File: src/rtl/arb_pkg.sv
// -----------------------------------------------------------------------------
// arb_pkg
//   Shared types and helpers for the round-robin bus arbiter.
//   - arb_state_e      : arbiter FSM states (IDLE, GRANT)
//   - DEFAULT_MAX_HOLD : default forced-release limit for ARB_HOLD_LIMIT_EN builds
//   - clog2_min1()     : ceil(log2(n)) clamped to at least 1, used for index widths
// -----------------------------------------------------------------------------
package arb_pkg;

    typedef enum logic {
        IDLE  = 1'b0,
        GRANT = 1'b1
    } arb_state_e;

    localparam int DEFAULT_MAX_HOLD = 16;

    // Width needed to hold an index in [0, n-1]; never zero so that a single
    // master still gets a real (1-bit) gnt_id port.
    function automatic int clog2_min1(input int n);
        int r;
        r = 0;
        for (int i = 0; i < 31; i++) begin
            if ((1 << i) < n) begin
                r = i + 1;
            end
        end
        return (r < 1) ? 1 : r;
    endfunction

endpackage

File: src/rtl/rr_pick.sv
// -----------------------------------------------------------------------------
// rr_pick
//   Combinational round-robin picker. Returns the first set request bit at or
//   above ptr, wrapping modulo N, optionally ignoring one excluded master.
//   Ports:
//     req      in  [N-1:0]     request vector
//     ptr      in  [ID_W-1:0]  highest-priority index
//     excl_en  in              enable exclusion of excl_idx
//     excl_idx in  [ID_W-1:0]  master to ignore (the current owner)
//     found    out             at least one eligible request
//     idx      out [ID_W-1:0]  index of the winner (0 when found=0)
// -----------------------------------------------------------------------------
module rr_pick #(
    parameter int N    = 4,
    parameter int ID_W = 2
) (
    input  logic [N-1:0]    req,
    input  logic [ID_W-1:0] ptr,
    input  logic            excl_en,
    input  logic [ID_W-1:0] excl_idx,
    output logic            found,
    output logic [ID_W-1:0] idx
);

    localparam int W2 = 2 * N;

    logic [N-1:0]  excl_hit;
    logic [N-1:0]  req_m;
    logic [W2-1:0] dbl;
    logic [W2-1:0] above;
    int            sel;

    genvar gi;

    generate
        for (gi = 0; gi < N; gi++) begin : g_excl
            assign excl_hit[gi] = excl_en && (int'(excl_idx) == gi);
        end
    endgenerate

    assign req_m = req & ~excl_hit;

    // Two copies side by side: masking off everything below ptr in the
    // doubled vector leaves the wrapped-around bits in the upper copy, so a
    // plain lowest-bit search yields the round-robin winner.
    assign dbl = {req_m, req_m};

    generate
        for (gi = 0; gi < W2; gi++) begin : g_mask
            assign above[gi] = dbl[gi] && (gi >= int'(ptr));
        end
    endgenerate

    always_comb begin
        found = 1'b0;
        sel   = 0;
        for (int i = W2 - 1; i >= 0; i--) begin
            if (above[i]) begin
                found = 1'b1;
                sel   = i;
            end
        end
        idx = (sel >= N) ? ID_W'(sel - N) : ID_W'(sel);
    end

endmodule

File: src/rtl/rr_bus_arbiter.sv
// -----------------------------------------------------------------------------
// rr_bus_arbiter
//   N-master round-robin bus arbiter with registered one-hot grants and bus
//   locking: an owner keeps the bus for as long as it holds its request.
//   Optional feature macro: ARB_HOLD_LIMIT_EN -- when defined, an owner that
//   has held the bus MAX_HOLD cycles is forced off if anyone else is waiting,
//   and preempt pulses for one cycle.
//   Ports:
//     clk        in               system clock, rising edge
//     rst        in               synchronous active-high reset
//     req        in  [N-1:0]      per-master request, held for the transaction
//     gnt        out [N-1:0]      registered one-hot grant, zero when idle
//     gnt_id     out [ID_W-1:0]   binary index of the granted master
//     gnt_valid  out              |gnt
//     preempt    out              1-cycle forced-release pulse (0 if feature off)
// -----------------------------------------------------------------------------
module rr_bus_arbiter
    import arb_pkg::*;
#(
    parameter  int NUM_MASTERS = 4,
    parameter  int MAX_HOLD    = DEFAULT_MAX_HOLD,
    localparam int ID_W        = clog2_min1(NUM_MASTERS)
) (
    input  logic                   clk,
    input  logic                   rst,
    input  logic [NUM_MASTERS-1:0] req,
    output logic [NUM_MASTERS-1:0] gnt,
    output logic [ID_W-1:0]        gnt_id,
    output logic                   gnt_valid,
    output logic                   preempt
);

    generate
        if (NUM_MASTERS < 1 || MAX_HOLD < 2) begin : g_bad_cfg
            $error("rr_bus_arbiter: NUM_MASTERS must be >=1 and MAX_HOLD >=2");
        end
    endgenerate

    arb_state_e             state_q, state_d;
    logic [ID_W-1:0]        ptr_q, ptr_d;
    logic [NUM_MASTERS-1:0] gnt_q, gnt_d;
    logic [ID_W-1:0]        gnt_id_q, gnt_id_d;

    logic                   pick_found;
    logic [ID_W-1:0]        pick_idx;
    logic [ID_W-1:0]        pick_next_ptr;
    logic                   owner_req;
    logic                   force_release;
    logic                   take_pick;
    logic                   go_idle;

    assign owner_req = req[gnt_id_q];

    // In GRANT the owner is excluded, so pick_found means "someone else waits".
    rr_pick #(
        .N    (NUM_MASTERS),
        .ID_W (ID_W)
    ) u_pick (
        .req      (req),
        .ptr      (ptr_q),
        .excl_en  (state_q == GRANT),
        .excl_idx (gnt_id_q),
        .found    (pick_found),
        .idx      (pick_idx)
    );

    assign pick_next_ptr = (pick_idx == ID_W'(NUM_MASTERS - 1)) ? '0 : pick_idx + 1'b1;

`ifdef ARB_HOLD_LIMIT_EN
    localparam int HC_W = clog2_min1(MAX_HOLD);

    logic [HC_W-1:0] hold_cnt_q, hold_cnt_d;
    logic            preempt_q, preempt_d;

    assign force_release = (state_q == GRANT) && owner_req && pick_found
                           && (hold_cnt_q == HC_W'(MAX_HOLD - 1));

    always_comb begin
        hold_cnt_d = hold_cnt_q;
        preempt_d  = 1'b0;
        if (take_pick || go_idle) begin
            hold_cnt_d = '0;
            preempt_d  = force_release;
        end else if (state_q == GRANT && hold_cnt_q != HC_W'(MAX_HOLD - 1)) begin
            // Saturates when nobody else is waiting and the owner stays on.
            hold_cnt_d = hold_cnt_q + 1'b1;
        end
    end

    always_ff @(posedge clk) begin
        if (rst) begin
            hold_cnt_q <= '0;
            preempt_q  <= 1'b0;
        end else begin
            hold_cnt_q <= hold_cnt_d;
            preempt_q  <= preempt_d;
        end
    end

    assign preempt = preempt_q;
`else
    assign force_release = 1'b0;
    assign preempt       = 1'b0;
`endif

    always_comb begin
        state_d   = state_q;
        ptr_d     = ptr_q;
        gnt_d     = gnt_q;
        gnt_id_d  = gnt_id_q;
        take_pick = 1'b0;
        go_idle   = 1'b0;

        case (state_q)
            IDLE: begin
                take_pick = pick_found;
            end
            GRANT: begin
                // Lock: other requests are ignored while the owner holds req.
                if (!owner_req || force_release) begin
                    take_pick = pick_found;
                    go_idle   = !pick_found;
                end
            end
            default: begin
                go_idle = 1'b1;
            end
        endcase

        if (take_pick) begin
            state_d  = GRANT;
            gnt_d    = NUM_MASTERS'(1) << pick_idx;
            gnt_id_d = pick_idx;
            ptr_d    = pick_next_ptr;
        end else if (go_idle) begin
            state_d  = IDLE;
            gnt_d    = '0;
            gnt_id_d = '0;
        end
    end

    always_ff @(posedge clk) begin
        if (rst) begin
            state_q  <= IDLE;
            ptr_q    <= '0;
            gnt_q    <= '0;
            gnt_id_q <= '0;
        end else begin
            state_q  <= state_d;
            ptr_q    <= ptr_d;
            gnt_q    <= gnt_d;
            gnt_id_q <= gnt_id_d;
        end
    end

    assign gnt       = gnt_q;
    assign gnt_id    = gnt_id_q;
    assign gnt_valid = |gnt_q;

endmodule

File: config.mk
export PLATFORM = ihp-sg13g2
export DESIGN_NAME = rr_bus_arbiter
export DESIGN_NICKNAME = d
export VERILOG_FILES = /design/src/rtl/arb_pkg.sv /design/src/rtl/rr_pick.sv /design/src/rtl/rr_bus_arbiter.sv
export SDC_FILE = /design/constraint.sdc
export NUM_CORES = 1
export LEC_CHECK = 0
export BUFFER_PORTS_ARGS = -buffer_cell sg13g2_buf_2
export CAP_MARGIN = 20
export CELL_PAD_IN_SITES_DETAIL_PLACEMENT = 1
export CELL_PAD_IN_SITES_GLOBAL_PLACEMENT = 2
export CORE_AREA = 18 18 81 84
export CTS_CLUSTER_DIAMETER = 80
export DETAILED_ROUTE_END_ITERATION = 12
export DIE_AREA = 0 0 99 102
export PLACE_DENSITY_LB_ADDON = 0.15
export SLEW_MARGIN = 30
export SYNTH_ARGS = -nofsm -noshare
export SYNTH_HDL_FRONTEND = slang
export SYNTH_SLANG_ARGS = --single-unit
export TNS_END_PERCENT = 30
File: constraint.sdc
create_clock -name clk -period 3.6 [get_ports clk]
set_input_delay 0.36 -clock clk [delete_from_list [all_inputs] [get_ports clk]]
set_output_delay 0.36 -clock clk [all_outputs]
set_load 0.01 [all_outputs]
==> key figures, run 1 <==
Outcome
  • Status: finished, final reports clean

STA
  • Skew final: 0.0005232 ns
  • Setup TNS: 0 ns
  • RSZ-0062 raised after global routing: false
  • Worst slew pin tran: 0.3555 ns
  • Tcrit/Tclk final: 0.4068
  • Pins over their fanout limit: 0
  • Final Setup Violations: 0
  • Relative slew slack: 0.8582
  • Fin crit period: 1.465 ns
  • Fin. Hold Viols: 0
  • Worst hold margin: 0.3257 ns
  • Max Clock Freq: 682.8 MHz
  • Final slew viol count: 0

Power and ir drop
  • Sequential power share: 0.568
  • Max VDD drop: 0.003750 V
  • Pwr dens: 214.6 nW/um^2
  • Leakage power: 0.1625 uW
  • Sw Share: 0.2636
  • Power Total: 286.5 uW
  • Comb pwr share: 0.286
  • Clk pwr share: 0.147
  • NetSw: 75.53 uW
  • Internal power: 210.9 uW

Clock tree
  • Num Clock Sinks: 9
  • Post-cts gate resize count: 0
  • Clock latency on the worst-skew pair: 0.16 ns
  • Clk root buf: buf_2
  • Hold_buf cts: 0
  • Clk buf depth: 2
  • H-tree depth: 1
  • Clock-pin slew on the worst setup and hold paths: 0.06 ns
  • Inserted Clock Buffers: 3
  • Post-CTS setup buffer count: 0
  • CTS tree: built

Cells and area
  • Most frequent cells in the layout: 15 x buf_2, 9 x dfrbpq_1, 9 x tiehi
  • Area Growth Syn to Fin: 12.20%
  • N_diodes: 0
  • Nets: 110
  • Share of layout cells above drive strength 1: 0.1942
  • Fin area: 1335 sq um
  • Most common cell after layout, fill and taps aside: buf_2
  • Finished Layout Cells: 103

Global route
  • Largest net degree at the start of global routing: 9
  • Grt total ovfl: 0
  • First-pass GRT wire length: 3.902 mm
  • Vias in the first global route: 625
  • GRT Total Usage: 0.03619
  • Antenna violations before repair: 0

Critical path
  • WS Path Type: reg2reg
  • Worst path max stage delay: 0.27 ns
  • Reg2reg path depth: 7
  • WP data arrival: 1.51 ns
  • Max stage delay cell, worst path: mux4_1
  • Crit end category: register
  • Slack of the worst reg-to-reg path: 2.14 ns
  • Setup crit start kind: register
  • Critical path buffers and inverters: 1
  • Reg-to-reg endpoint: gnt[3]
  • Reg-to-reg startpoint: gnt_id[1]
  • Worst Path Required: 3.65 ns
  • Largest delay share family, worst path: simple AND/OR/NAND/NOR gates
  • CP Max Fanout: 7
  • Crit path cell chain: buf_1 -> mux4_1 -> and2_1 -> a21o_2 -> or2_1 -> nor4_1 -> a21o_1

Synth
  • Yosys warnings: 1
  • Syn_area_per_cell: 14.69 sq um
  • Top cell type's share of synthesized area: 0.3704
  • Syn Inst Count: 81
  • Post-synthesis simple-gate area fraction: 0.2942
  • Cell Area, Synth: 1190 sq um
  • FF+latch count, synth: 9
  • XOR/XNOR Fraction of Synth Area: 0.01220
  • Top cells by area, synth: dfrbpq_1 37%, a21oi_1 5.3%, o21ai_1 5.3%, nand2_1 4.9%, a21o_1 4.3%
  • Mux cell area share after synthesis: 0.06250
  • Compound-Gate Fraction of Synth Area: 0.1707
  • Distinct cells, synth: 27
  • Sequential share of the synthesized area: 0.3704
  • Synth area leader: dfrbpq_1
  • Main combinational cell family by area after synthesis: simple AND/OR/NAND/NOR gates

Die
  • Die ar.: 10,100 sq um
  • IO Pins: 14
  • Die height: 102 um
  • Core area: 4010 sq um
  • Die W: 99 um
  • # rows: 17
  • TAP cells: 0
  • Initial Util: 0.2968

Placed design
  • HPWL Detailed: 1.968 mm
  • DP Cell Count: 99
  • Routability cong.: 0.4719
  • Area after DPL: 1303 sq um
  • # port buffers: 12

Worst hold path
  • Hold path start: gnt_id[1]
  • Endpoint with the worst hold slack: gnt_id[1]
  • Worst min-delay path class: reg2reg
  • Hold path depth: 2

Flow run
  • Max Cap Viol: 0

Route
  • Routed WL per cell: 23.47 um
  • Vias per Instance: 5.777
  • Drt total wl: 2.417 mm
  • 1st-pass router iterations: 4
  • # DRC: 0
  • Initial drt markers: 23
  • Routed via count: 595
  • Routed Antenna Nets: 0
[final cells by class]
class	count	area (sq um)
multi-input combinational	62	642.3
inverter	3	16.33
clock buffer	3	27.22
timing repair buffer	15	130.6
fill	305	2674
tie	10	72.58
clock inverter	1	5.443
sequential	9	440.9
[power groups by stage]
stage	Clock (uW)	Sequential, uW	Combinational (uW)
2_1_floorplan	0	165	64.4
3_3_place_gp	0	165	83.1
3_5_place_dp	0	166	82.3
4_1_cts	42.9	163	83.0
5_1_grt	47.2	165	91.1
6_report	42.0	163	81.9
[registers in the layout (all words and copies together), names as in the netlist]
name,cells
gnt,4
ptr_q,2
gnt_id,2
state_q,1
[layer usage]
layer	GRT usage	vias up	wire length (um)
Metal5	0	-	0
Metal3	0.05277	2	1036
Metal4	0	0	8
Metal2	0.09638	275	1371
Metal1	-	318	-
[kinds of logic after synthesis]
logic type	count (synthesis)
muxes	3
xor gates and xnor gates	1
and+or+nand+nor	38
buffers and inverters	8
AOI/OAI and AO/OA	20
DFF	9
other	2
[Yosys cell counts]
cell type  count
nor2_1         2
a21oi_1        7
inv_1          3
nor3_1         2
nor4_1         2
tielo          1
a21o_2         1
or2_1          3
mux2_1         2
o21ai_1        7
and2_1         5
nand3b_1       2
buf_1          2
nand2_1        8
tiehi          1
a21o_1         4
buf_8          2
mux4_1         1
buf_4          1
nand2b_1       2
dfrbpq_1       9
a22oi_1        1
xnor2_1        1
or4_1          1
or2_2          4
nor2b_1        3
nand3_1        4
[worst max-delay path by stage]
stage             end      start  cells past startpoint  slack (ns)
6_report       gnt[3]  gnt_id[1]                      7        2.14
5_1_grt        gnt[2]  gnt_id[0]                      7        2.00
4_1_cts        gnt[3]  gnt_id[1]                      7        2.13
3_5_place_dp   gnt[3]     req[3]                      7        2.14
3_3_place_gp   gnt[3]     req[3]                      7        2.14
2_1_floorplan  gnt[3]     req[3]                      7        2.34
[per-stage QoR]
step                        util  setup WS, ns
after floorplan                -         2.335
after global placement    0.3249         2.137
after detailed placement  0.3249         2.136
after CTS                 0.3330         2.126
after global routing      0.3330         1.998
final                     0.3330         2.135
[tightest hold or removal path, stage by stage (launching register included)]
cell,delay (ns)
dfrbpq_1,0.21
nand2_1,0.04
a21oi_1,0.05
Note: power is estimated with default switching activity, not from simulation.
==> run 2, diff against run 1 <==
Clock period 3.6 ns to 1.4 ns, I/O delays scaled along.
==> run 2 against run 1 <==
Effect of this change:
- combinational power grew to 2.6 times the previous value
- largest cell class unchanged
- cell count is 3.9% higher
- register-to-register slack worse by 2.1 ns
- sequential share of layout area is 0.87 points lower
- power grew to 2.6 times the previous value
- global-route usage stayed put
- hold slack worse by 0.21 ns
- die area stayed put
==> key figures, run 2 (synthesized netlist as in run 1, its figures left out) <==
Outcome
  • Status: finished, final reports clean

Critical path
  • Worst Path Required: 1.44 ns (-2.21 ns)
  • Setup crit start kind: register
  • Worst path most repeated cell: o21ai_1
  • WS Path Type: reg2reg
  • WP data arrival: 1.36 ns (-0.15 ns)
  • Crit end category: register
  • Largest delay share family, worst path: compound AO/OA/AOI/OAI gates
  • Worst path max stage delay: 0.28 ns (about the same)
  • Max stage delay cell, worst path: dfrbpq_1
  • CP Max Fanout: 8 (+1)
  • Crit path cell chain: mux2_1 -> o21ai_1 -> o21ai_1 -> buf_1 -> xnor2_1 -> o21ai_1
  • Critical path buffers and inverters: 1 (unchanged)

STA
  • Relative slew slack: 0.8914 (+0.03318)
  • Worst slew pin tran: 0.2723 ns (-0.08319 ns)
  • Setup TNS: 0 ns (unchanged)
  • Fin crit period: 1.320 ns (-0.1446 ns)
  • Skew final: 0.001545 ns (+0.001022 ns)
  • Final Setup Violations: 0 (unchanged)
  • Tcrit/Tclk final: 0.9429 (+0.5361)
  • Final slew viol count: 0 (unchanged)
  • Fin. Hold Viols: 0 (unchanged)
  • Pins over their fanout limit: 0 (unchanged)
  • Max Clock Freq: 757.5 MHz (+11%)
  • Worst hold margin: 0.1141 ns (-0.2116 ns)

Flow run
  • Max Cap Viol: 0 (unchanged)

Die
  • Die W: 99 um (unchanged)
  • Core area: 4010 sq um (unchanged)
  • Die ar.: 10,100 sq um (unchanged)
  • Die height: 102 um (unchanged)
  • # rows: 17 (unchanged)
  • IO Pins: 14 (unchanged)
  • TAP cells: 0 (unchanged)
  • Initial Util: 0.2968 (unchanged)

Clock tree
  • Num Clock Sinks: 9 (unchanged)
  • Clk buf depth: 2 (unchanged)
  • Clk root buf: buf_2
  • Inserted Clock Buffers: 3 (unchanged)
  • Hold_buf cts: 0 (unchanged)
  • CTS tree: built
  • Clock-pin slew on the worst setup and hold paths: 0.07 ns (about the same)
  • H-tree depth: 1 (unchanged)
  • Clock latency on the worst-skew pair: 0.16 ns (about the same)

Cells and area
  • Fin area: 1377 sq um (+3.1%)
  • Nets: 114 (+3.6%)
  • N_diodes: 0 (unchanged)
  • Filler Cells Inserted: 314 (+3.0%)
  • Reg area: 442.7 sq um (+0.41%)
  • Area Growth Syn to Fin: 15.70%
  • Max reg flops: 4 (unchanged)
  • Finished Layout Cells: 107 (+3.9%)
  • Multi-input gate area: 653.2 sq um (+1.7%)
  • Most frequent cells in the layout: 15 x buf_2, 9 x tiehi, 8 x nand2_1, 8 x dfrbpq_1
  • Share of layout cells above drive strength 1: 0.2150 (+0.02078)
  • Most common cell after layout, fill and taps aside: buf_2

Placed design
  • Area after DPL: 1317 sq um (+1.1%)
  • HPWL Detailed: 1.935 mm (-1.7%)
  • DP Cell Count: 101 (+2.0%)
  • Routability cong.: 0.4704 (-0.32%)
  • # port buffers: 12 (unchanged)

Global route
  • Largest net degree at the start of global routing: 9 (unchanged)
  • Antenna violations before repair: 0 (unchanged)
  • First-pass GRT wire length: 3.924 mm (+0.56%)
  • Vias in the first global route: 645 (+3.2%)
  • Grt total ovfl: 0 (unchanged)
  • GRT Total Usage: 0.03619 (unchanged)

Route
  • Routed WL per cell: 22.66 um (-3.4%)
  • Drt total wl: 2.425 mm (+0.33%)
  • Metal2 Wirelength: 1.312 mm (-4.3%)
  • Routed Antenna Nets: 0 (unchanged)
  • Vias per Instance: 5.607 (-2.9%)
  • DR WL Metal3: 1.097 mm (+5.9%)
  • # DRC: 0 (unchanged)
  • Initial drt markers: 30 (+30%)
  • Routed via count: 600 (+0.84%)
  • Metal4 WL: 15 um (+88%)
  • 1st-pass router iterations: 4 (unchanged)

Power and ir drop
  • Leakage power: 0.1569 uW (-3.4%)
  • Pwr dens: 545.1 nW/um^2 (+150%)
  • Power Total: 750.7 uW (+160%)
  • Max VDD drop: 0.002012 V (-46%)

Worst hold path
  • Worst min-delay path class: in2reg
## run 2: changes by cell type in the layout (fill, tap and decap cells not counted)
cell and delta:
dfrbpq_1 -1, a21oi_1 -2, buf_1 +4, dfrbpq_2 +1
a21oi_2 +2
## run 2: metal layers
metal / track usage / up-vias / part of all wire
Metal5: 0 / - / 0
Metal4: 0 / 0 / 0.0062
Metal3: 0.05760 / 3 / 0.45
Metal2: 0.09027 / 272 / 0.54
Metal1: - / 325 / -
## run 2: power breakdown
part           internal, uW  total (uW)  switching, uW
clock                  45.0         111           65.7
combinational           107         214            107
sequential              397         426           28.5
total                   549         751            201
## run 2: timing repair
item                       in CTS  in global routing
setup endpoints to repair       0                  8
gates resized for setup         0                  3
setup buffers                   0                  2
## run 2: final timing paths
| kind | from | end | slack, ns | depth (start not counted) |
|---|---|---|---|---|
| max | gnt_id[0] | ptr_q[1] | 0.08 | 6 |
| min | rst | gnt_id[1] | 0.11 | 2 |
| max reg2reg | gnt_id[0] | ptr_q[1] | 0.08 | 6 |
| min reg2reg | gnt[0] | gnt[0] | 0.32 | 2 |
## run 2: worst reg2reg max path: stages, from the launching register on
cell      delay (ns)
dfrbpq_1        0.28
mux2_1          0.20
o21ai_1         0.19
o21ai_1         0.22
buf_1           0.12
xnor2_1         0.09
o21ai_1         0.08
## run 2: final cells by class
| type | instances | area share |
|---|---|---|
| Sequential cell | 9 | 0.3215 |
| Inverter | 3 | 0.01186 |
| Clock buffer | 3 | 0.01976 |
| Tie cell | 10 | 0.05270 |
| Timing Repair Buffer | 19 | 0.1159 |
| Multi-Input combinational cell | 62 | 0.4743 |
| Clock inverter | 1 | 0.003953 |
## run 2: metrics by stage
| stage | setup slack [ns] | utilization |
|---|---|---|
| 2_1_floorplan | 0.1596 | - |
| 3_3_place_gp | 0.03142 | 0.3285 |
| 3_5_place_dp | 0.03713 | 0.3285 |
| 4_1_cts | 0.001171 | 0.3367 |
| 5_1_grt | -0.01214 | 0.3434 |
| 6_report | 0.07994 | 0.3434 |
==> run 3, diff against run 2 <==
Settings changed: SYNTH_HIERARCHICAL set to 1.
==> run 3 against run 2 <==
Effect of this change:
- combinational power is 44% higher
- global-route usage rose by 0.23 points
- routed wire length up 7.9%
- die area unchanged
- power increased by 16%
- sequential power up 8.5%
- core utilization rose by 1.2 points
- worst setup slack improved by 0.024 ns
- count of clock-buffer cells in the layout stayed put
- sequential share of layout area down 0.81 points
- critical path type unchanged
- design area increased by 3.4%
==> key figures, run 3 <==
Synth
  • Top cells by area, synth: dfrbpq_1 37%, o21ai_1 8.3%, nor2b_1 4.5%, nand3b_1 4.2%, a21oi_1 3.8%
  • Syn_area_per_cell: 14.15 sq um (-3.7%)
  • Most numerous cell in the Yosys netlist: o21ai_1
  • Top cell type's share of synthesized area: 0.3665 (-0.003900)
  • Synth cell count leaders: 11 x o21ai_1, 9 x dfrbpq_1, 8 x inv_1
  • Synth area leader: dfrbpq_1
  • Syn Inst Count: 85 (+4.9%)
  • Top FF cell, synth: dfrbpq_1
  • FF+latch count, synth: 9 (unchanged)
  • Sequential share of the synthesized area: 0.3665 (-0.003900)
  • Cell Area, Synth: 1203 sq um (+1.1%)
  • Distinct cells, synth: 29 (+7.4%)
  • Yosys warnings: 4 (+3)

STA
  • Final Setup Violations: 0 (unchanged)
  • Tcrit/Tclk final: 0.9258 (-0.01714)
  • Pins over their fanout limit: 0 (unchanged)
  • RSZ-0062 raised after global routing: true
  • Worst slew pin tran: 0.2025 ns (-0.06981 ns)
  • Relative slew slack: 0.9193 (+0.02784)
  • Fin. Hold Viols: 0 (unchanged)
  • Fin crit period: 1.296 ns (-0.02399 ns)
  • Skew final: 0.006320 ns (+0.004775 ns)
  • Final slew viol count: 0 (unchanged)
  • Max Clock Freq: 771.6 MHz (+1.9%)

Global route
  • First-pass GRT wire length: 4.276 mm (+9.0%)
  • Antenna violations before repair: 0 (unchanged)
  • Largest net degree at the start of global routing: 9 (unchanged)
  • Vias in the first global route: 706 (+9.5%)
  • Grt total ovfl: 0 (unchanged)
  • GRT Total Usage: 0.03849 (+0.002295)

Worst hold path
  • Worst min-delay path class: in2reg

Clock tree
  • H-tree depth: 1 (unchanged)
  • CTS tree: built
  • Inserted Clock Buffers: 3 (unchanged)
  • Clk buf depth: 2 (unchanged)
  • Clock latency on the worst-skew pair: 0.16 ns (about the same)
  • Clock-pin slew on the worst setup and hold paths: 0.06 ns (about the same)
  • Num Clock Sinks: 9 (unchanged)
  • Hold_buf cts: 0 (unchanged)
  • Clk root buf: buf_2

Die
  • Die W: 99 um (unchanged)
  • # rows: 17 (unchanged)
  • Die ar.: 10,100 sq um (unchanged)
  • Initial Util: 0.3000 (+0.003167)
  • IO Pins: 14 (unchanged)
  • Die height: 102 um (unchanged)
  • Core area: 4010 sq um (unchanged)
  • TAP cells: 0 (unchanged)

Critical path
  • Max stage delay cell, worst path: dfrbpq_2
  • CP startpoint: gnt_id[0]
  • Reg-to-reg startpoint: gnt_id[0]
  • Reg-to-reg endpoint: gnt[2]
  • WP data arrival: 1.32 ns (-0.04 ns)
  • Worst path max stage delay: 0.24 ns (-0.04 ns)
  • Crit path capture: gnt[2]
  • Worst path most repeated cell: o21ai_1
  • Crit path cell chain: mux2_1 -> o21ai_1 -> nor4_1 -> nor3_2 -> nor2b_2 -> nand3b_1 -> o21ai_1
  • Slack of the worst reg-to-reg path: 0.10 ns (+0.02 ns)
  • Crit end category: register
  • Reg2reg path depth: 7 (+1)
  • Worst Path Required: 1.43 ns (about the same)
  • CP Max Fanout: 7 (-1)
  • Setup crit start kind: register
  • WS Path Type: reg2reg

Cells and area
  • N_diodes: 0 (unchanged)
  • Fin area: 1424 sq um (+3.4%)
  • Most common cell after layout, fill and taps aside: buf_2
  • Max reg flops: 4 (unchanged)
  • Nets: 120 (+5.3%)
  • Most frequent cells in the layout: 16 x buf_2, 11 x o21ai_1, 9 x inv_1, 9 x tiehi
  • Share of layout cells above drive strength 1: 0.2212 (+0.006286)
  • Area Growth Syn to Fin: 18.40%

Route
  • Routed via count: 662 (+10%)
  • 1st-pass router iterations: 5 (+1)
  • Routed Antenna Nets: 0 (unchanged)
  • Drt total wl: 2.616 mm (+7.9%)
  • # DRC: 0 (unchanged)
  • Initial drt markers: 28 (-6.7%)
  • Routed WL per cell: 23.15 um (+2.1%)
  • Vias per Instance: 5.858 (+4.5%)

Power and ir drop
  • Internal power: 617.6 uW (+12%)
  • Pwr dens: 612.8 nW/um^2 (+12%)
  • Leakage power: 0.1538 uW (-2.0%)
  • Sw Share: 0.2922 (+0.02396)
  • Clk pwr share: 0.117 (-0.031)
  • NetSw: 255.1 uW (+27%)
  • Power Total: 872.8 uW (+16%)
  • Sequential power share: 0.530 (-0.037)
  • Max VDD drop: 0.002468 V (+23%)
  • Comb pwr share: 0.353 (+0.068)

Flow run
  • Max Cap Viol: 0 (unchanged)

Outcome
  • Status: finished, final reports clean

Placed design
  • Routability cong.: 0.4800 (+2.0%)
  • Area after DPL: 1374 sq um (+4.3%)
  • HPWL Detailed: 2.097 mm (+8.4%)
  • # port buffers: 12 (unchanged)
run 3: changes by cell type after synthesis, moves of 3 or more:
cell	before	now
a21o_1	4	0
inv_1	3	8
nor2b_1	3	6
o21ai_1	7	11
or2_2	4	0
run 3: layout make-up:
| class | instances | area (sq um) |
|---|---|---|
| tie cells | 10 | 72.58 |
| fillers | 313 | 2586 |
| repair buffers | 19 | 161.5 |
| flip-flops and latches | 9 | 446.3 |
| multi-input cells | 63 | 667.7 |
| clock inverters | 1 | 5.443 |
| inverters | 8 | 43.55 |
| clock buffers | 3 | 27.22 |
run 3: kinds of logic (layout without fill, tap and decap cells):
kind of cell / after synthesis / in the layout / synth area share
buffers and inverters: 11 / 31 / 0.06939
muxes: 4 / 4 / 0.06335
other: 2 / 10 / 0.01207
DFF: 9 / 9 / 0.3665
AOI/OAI and AO/OA: 20 / 20 / 0.1628
xor gates and xnor gates: 1 / 1 / 0.01207
and+or+nand+nor: 38 / 38 / 0.3137
run 3: worst min path at each step:
stage	start	end	depth (start not counted)
after floorplan	rst	state_q	1
after global placement	rst	state_q	2
after detailed placement	rst	state_q	2
after CTS	rst	state_q	2
after global routing	rst	state_q	2
final	rst	state_q	2
run 3: metal layers:
layer,GRT usage,wire [um]
Metal4,0,86
Metal2,0.1077,1465
Metal3,0.05203,1064
Metal5,0,0
run 3: power by group through the flow:
stage          clock [uW]  sequential (uW)  combinational [uW]
6_report              102              462                 308
5_1_grt               122              470                 343
4_1_cts               108              460                 302
3_5_place_dp            0              467                 299
3_3_place_gp            0              464                 298
2_1_floorplan           0              463                 210
run 3: critical path: cells and delay by family (launching register included):
| family | cells | cell delay (ns) |
|---|---|---|
| compound gates | 2 | 0.21 |
| flops | 1 | 0.24 |
| mux | 1 | 0.18 |
| simple gates | 4 | 0.55 |
run 3: what timing repair did:
action | in CTS | in global routing
setup endpoints to repair | 0 | 7
hold endpoints to repair | 0 | 0
setup buffers | 0 | 1
gates resized for setup | 0 | 5
run 3: metrics by stage:
stage / hold slack (ns) / utilization / worst slack (ns) / setup TNS [ns] / std cells
finish: 0.1099 / 0.3552 / 0.1039 / 0 / 113
global route: 0.09751 / 0.3552 / -0.03098 / -0.08785 / 113
CTS: 0.1059 / 0.3507 / 0.03271 / 0 / 112
detailed placement: 0.2842 / 0.3425 / 0.07187 / 0 / 108
global placement: 0.2841 / 0.3425 / 0.07665 / 0 / 108
floorplan: 0.1927 / - / 0.2070 / 0 / 93
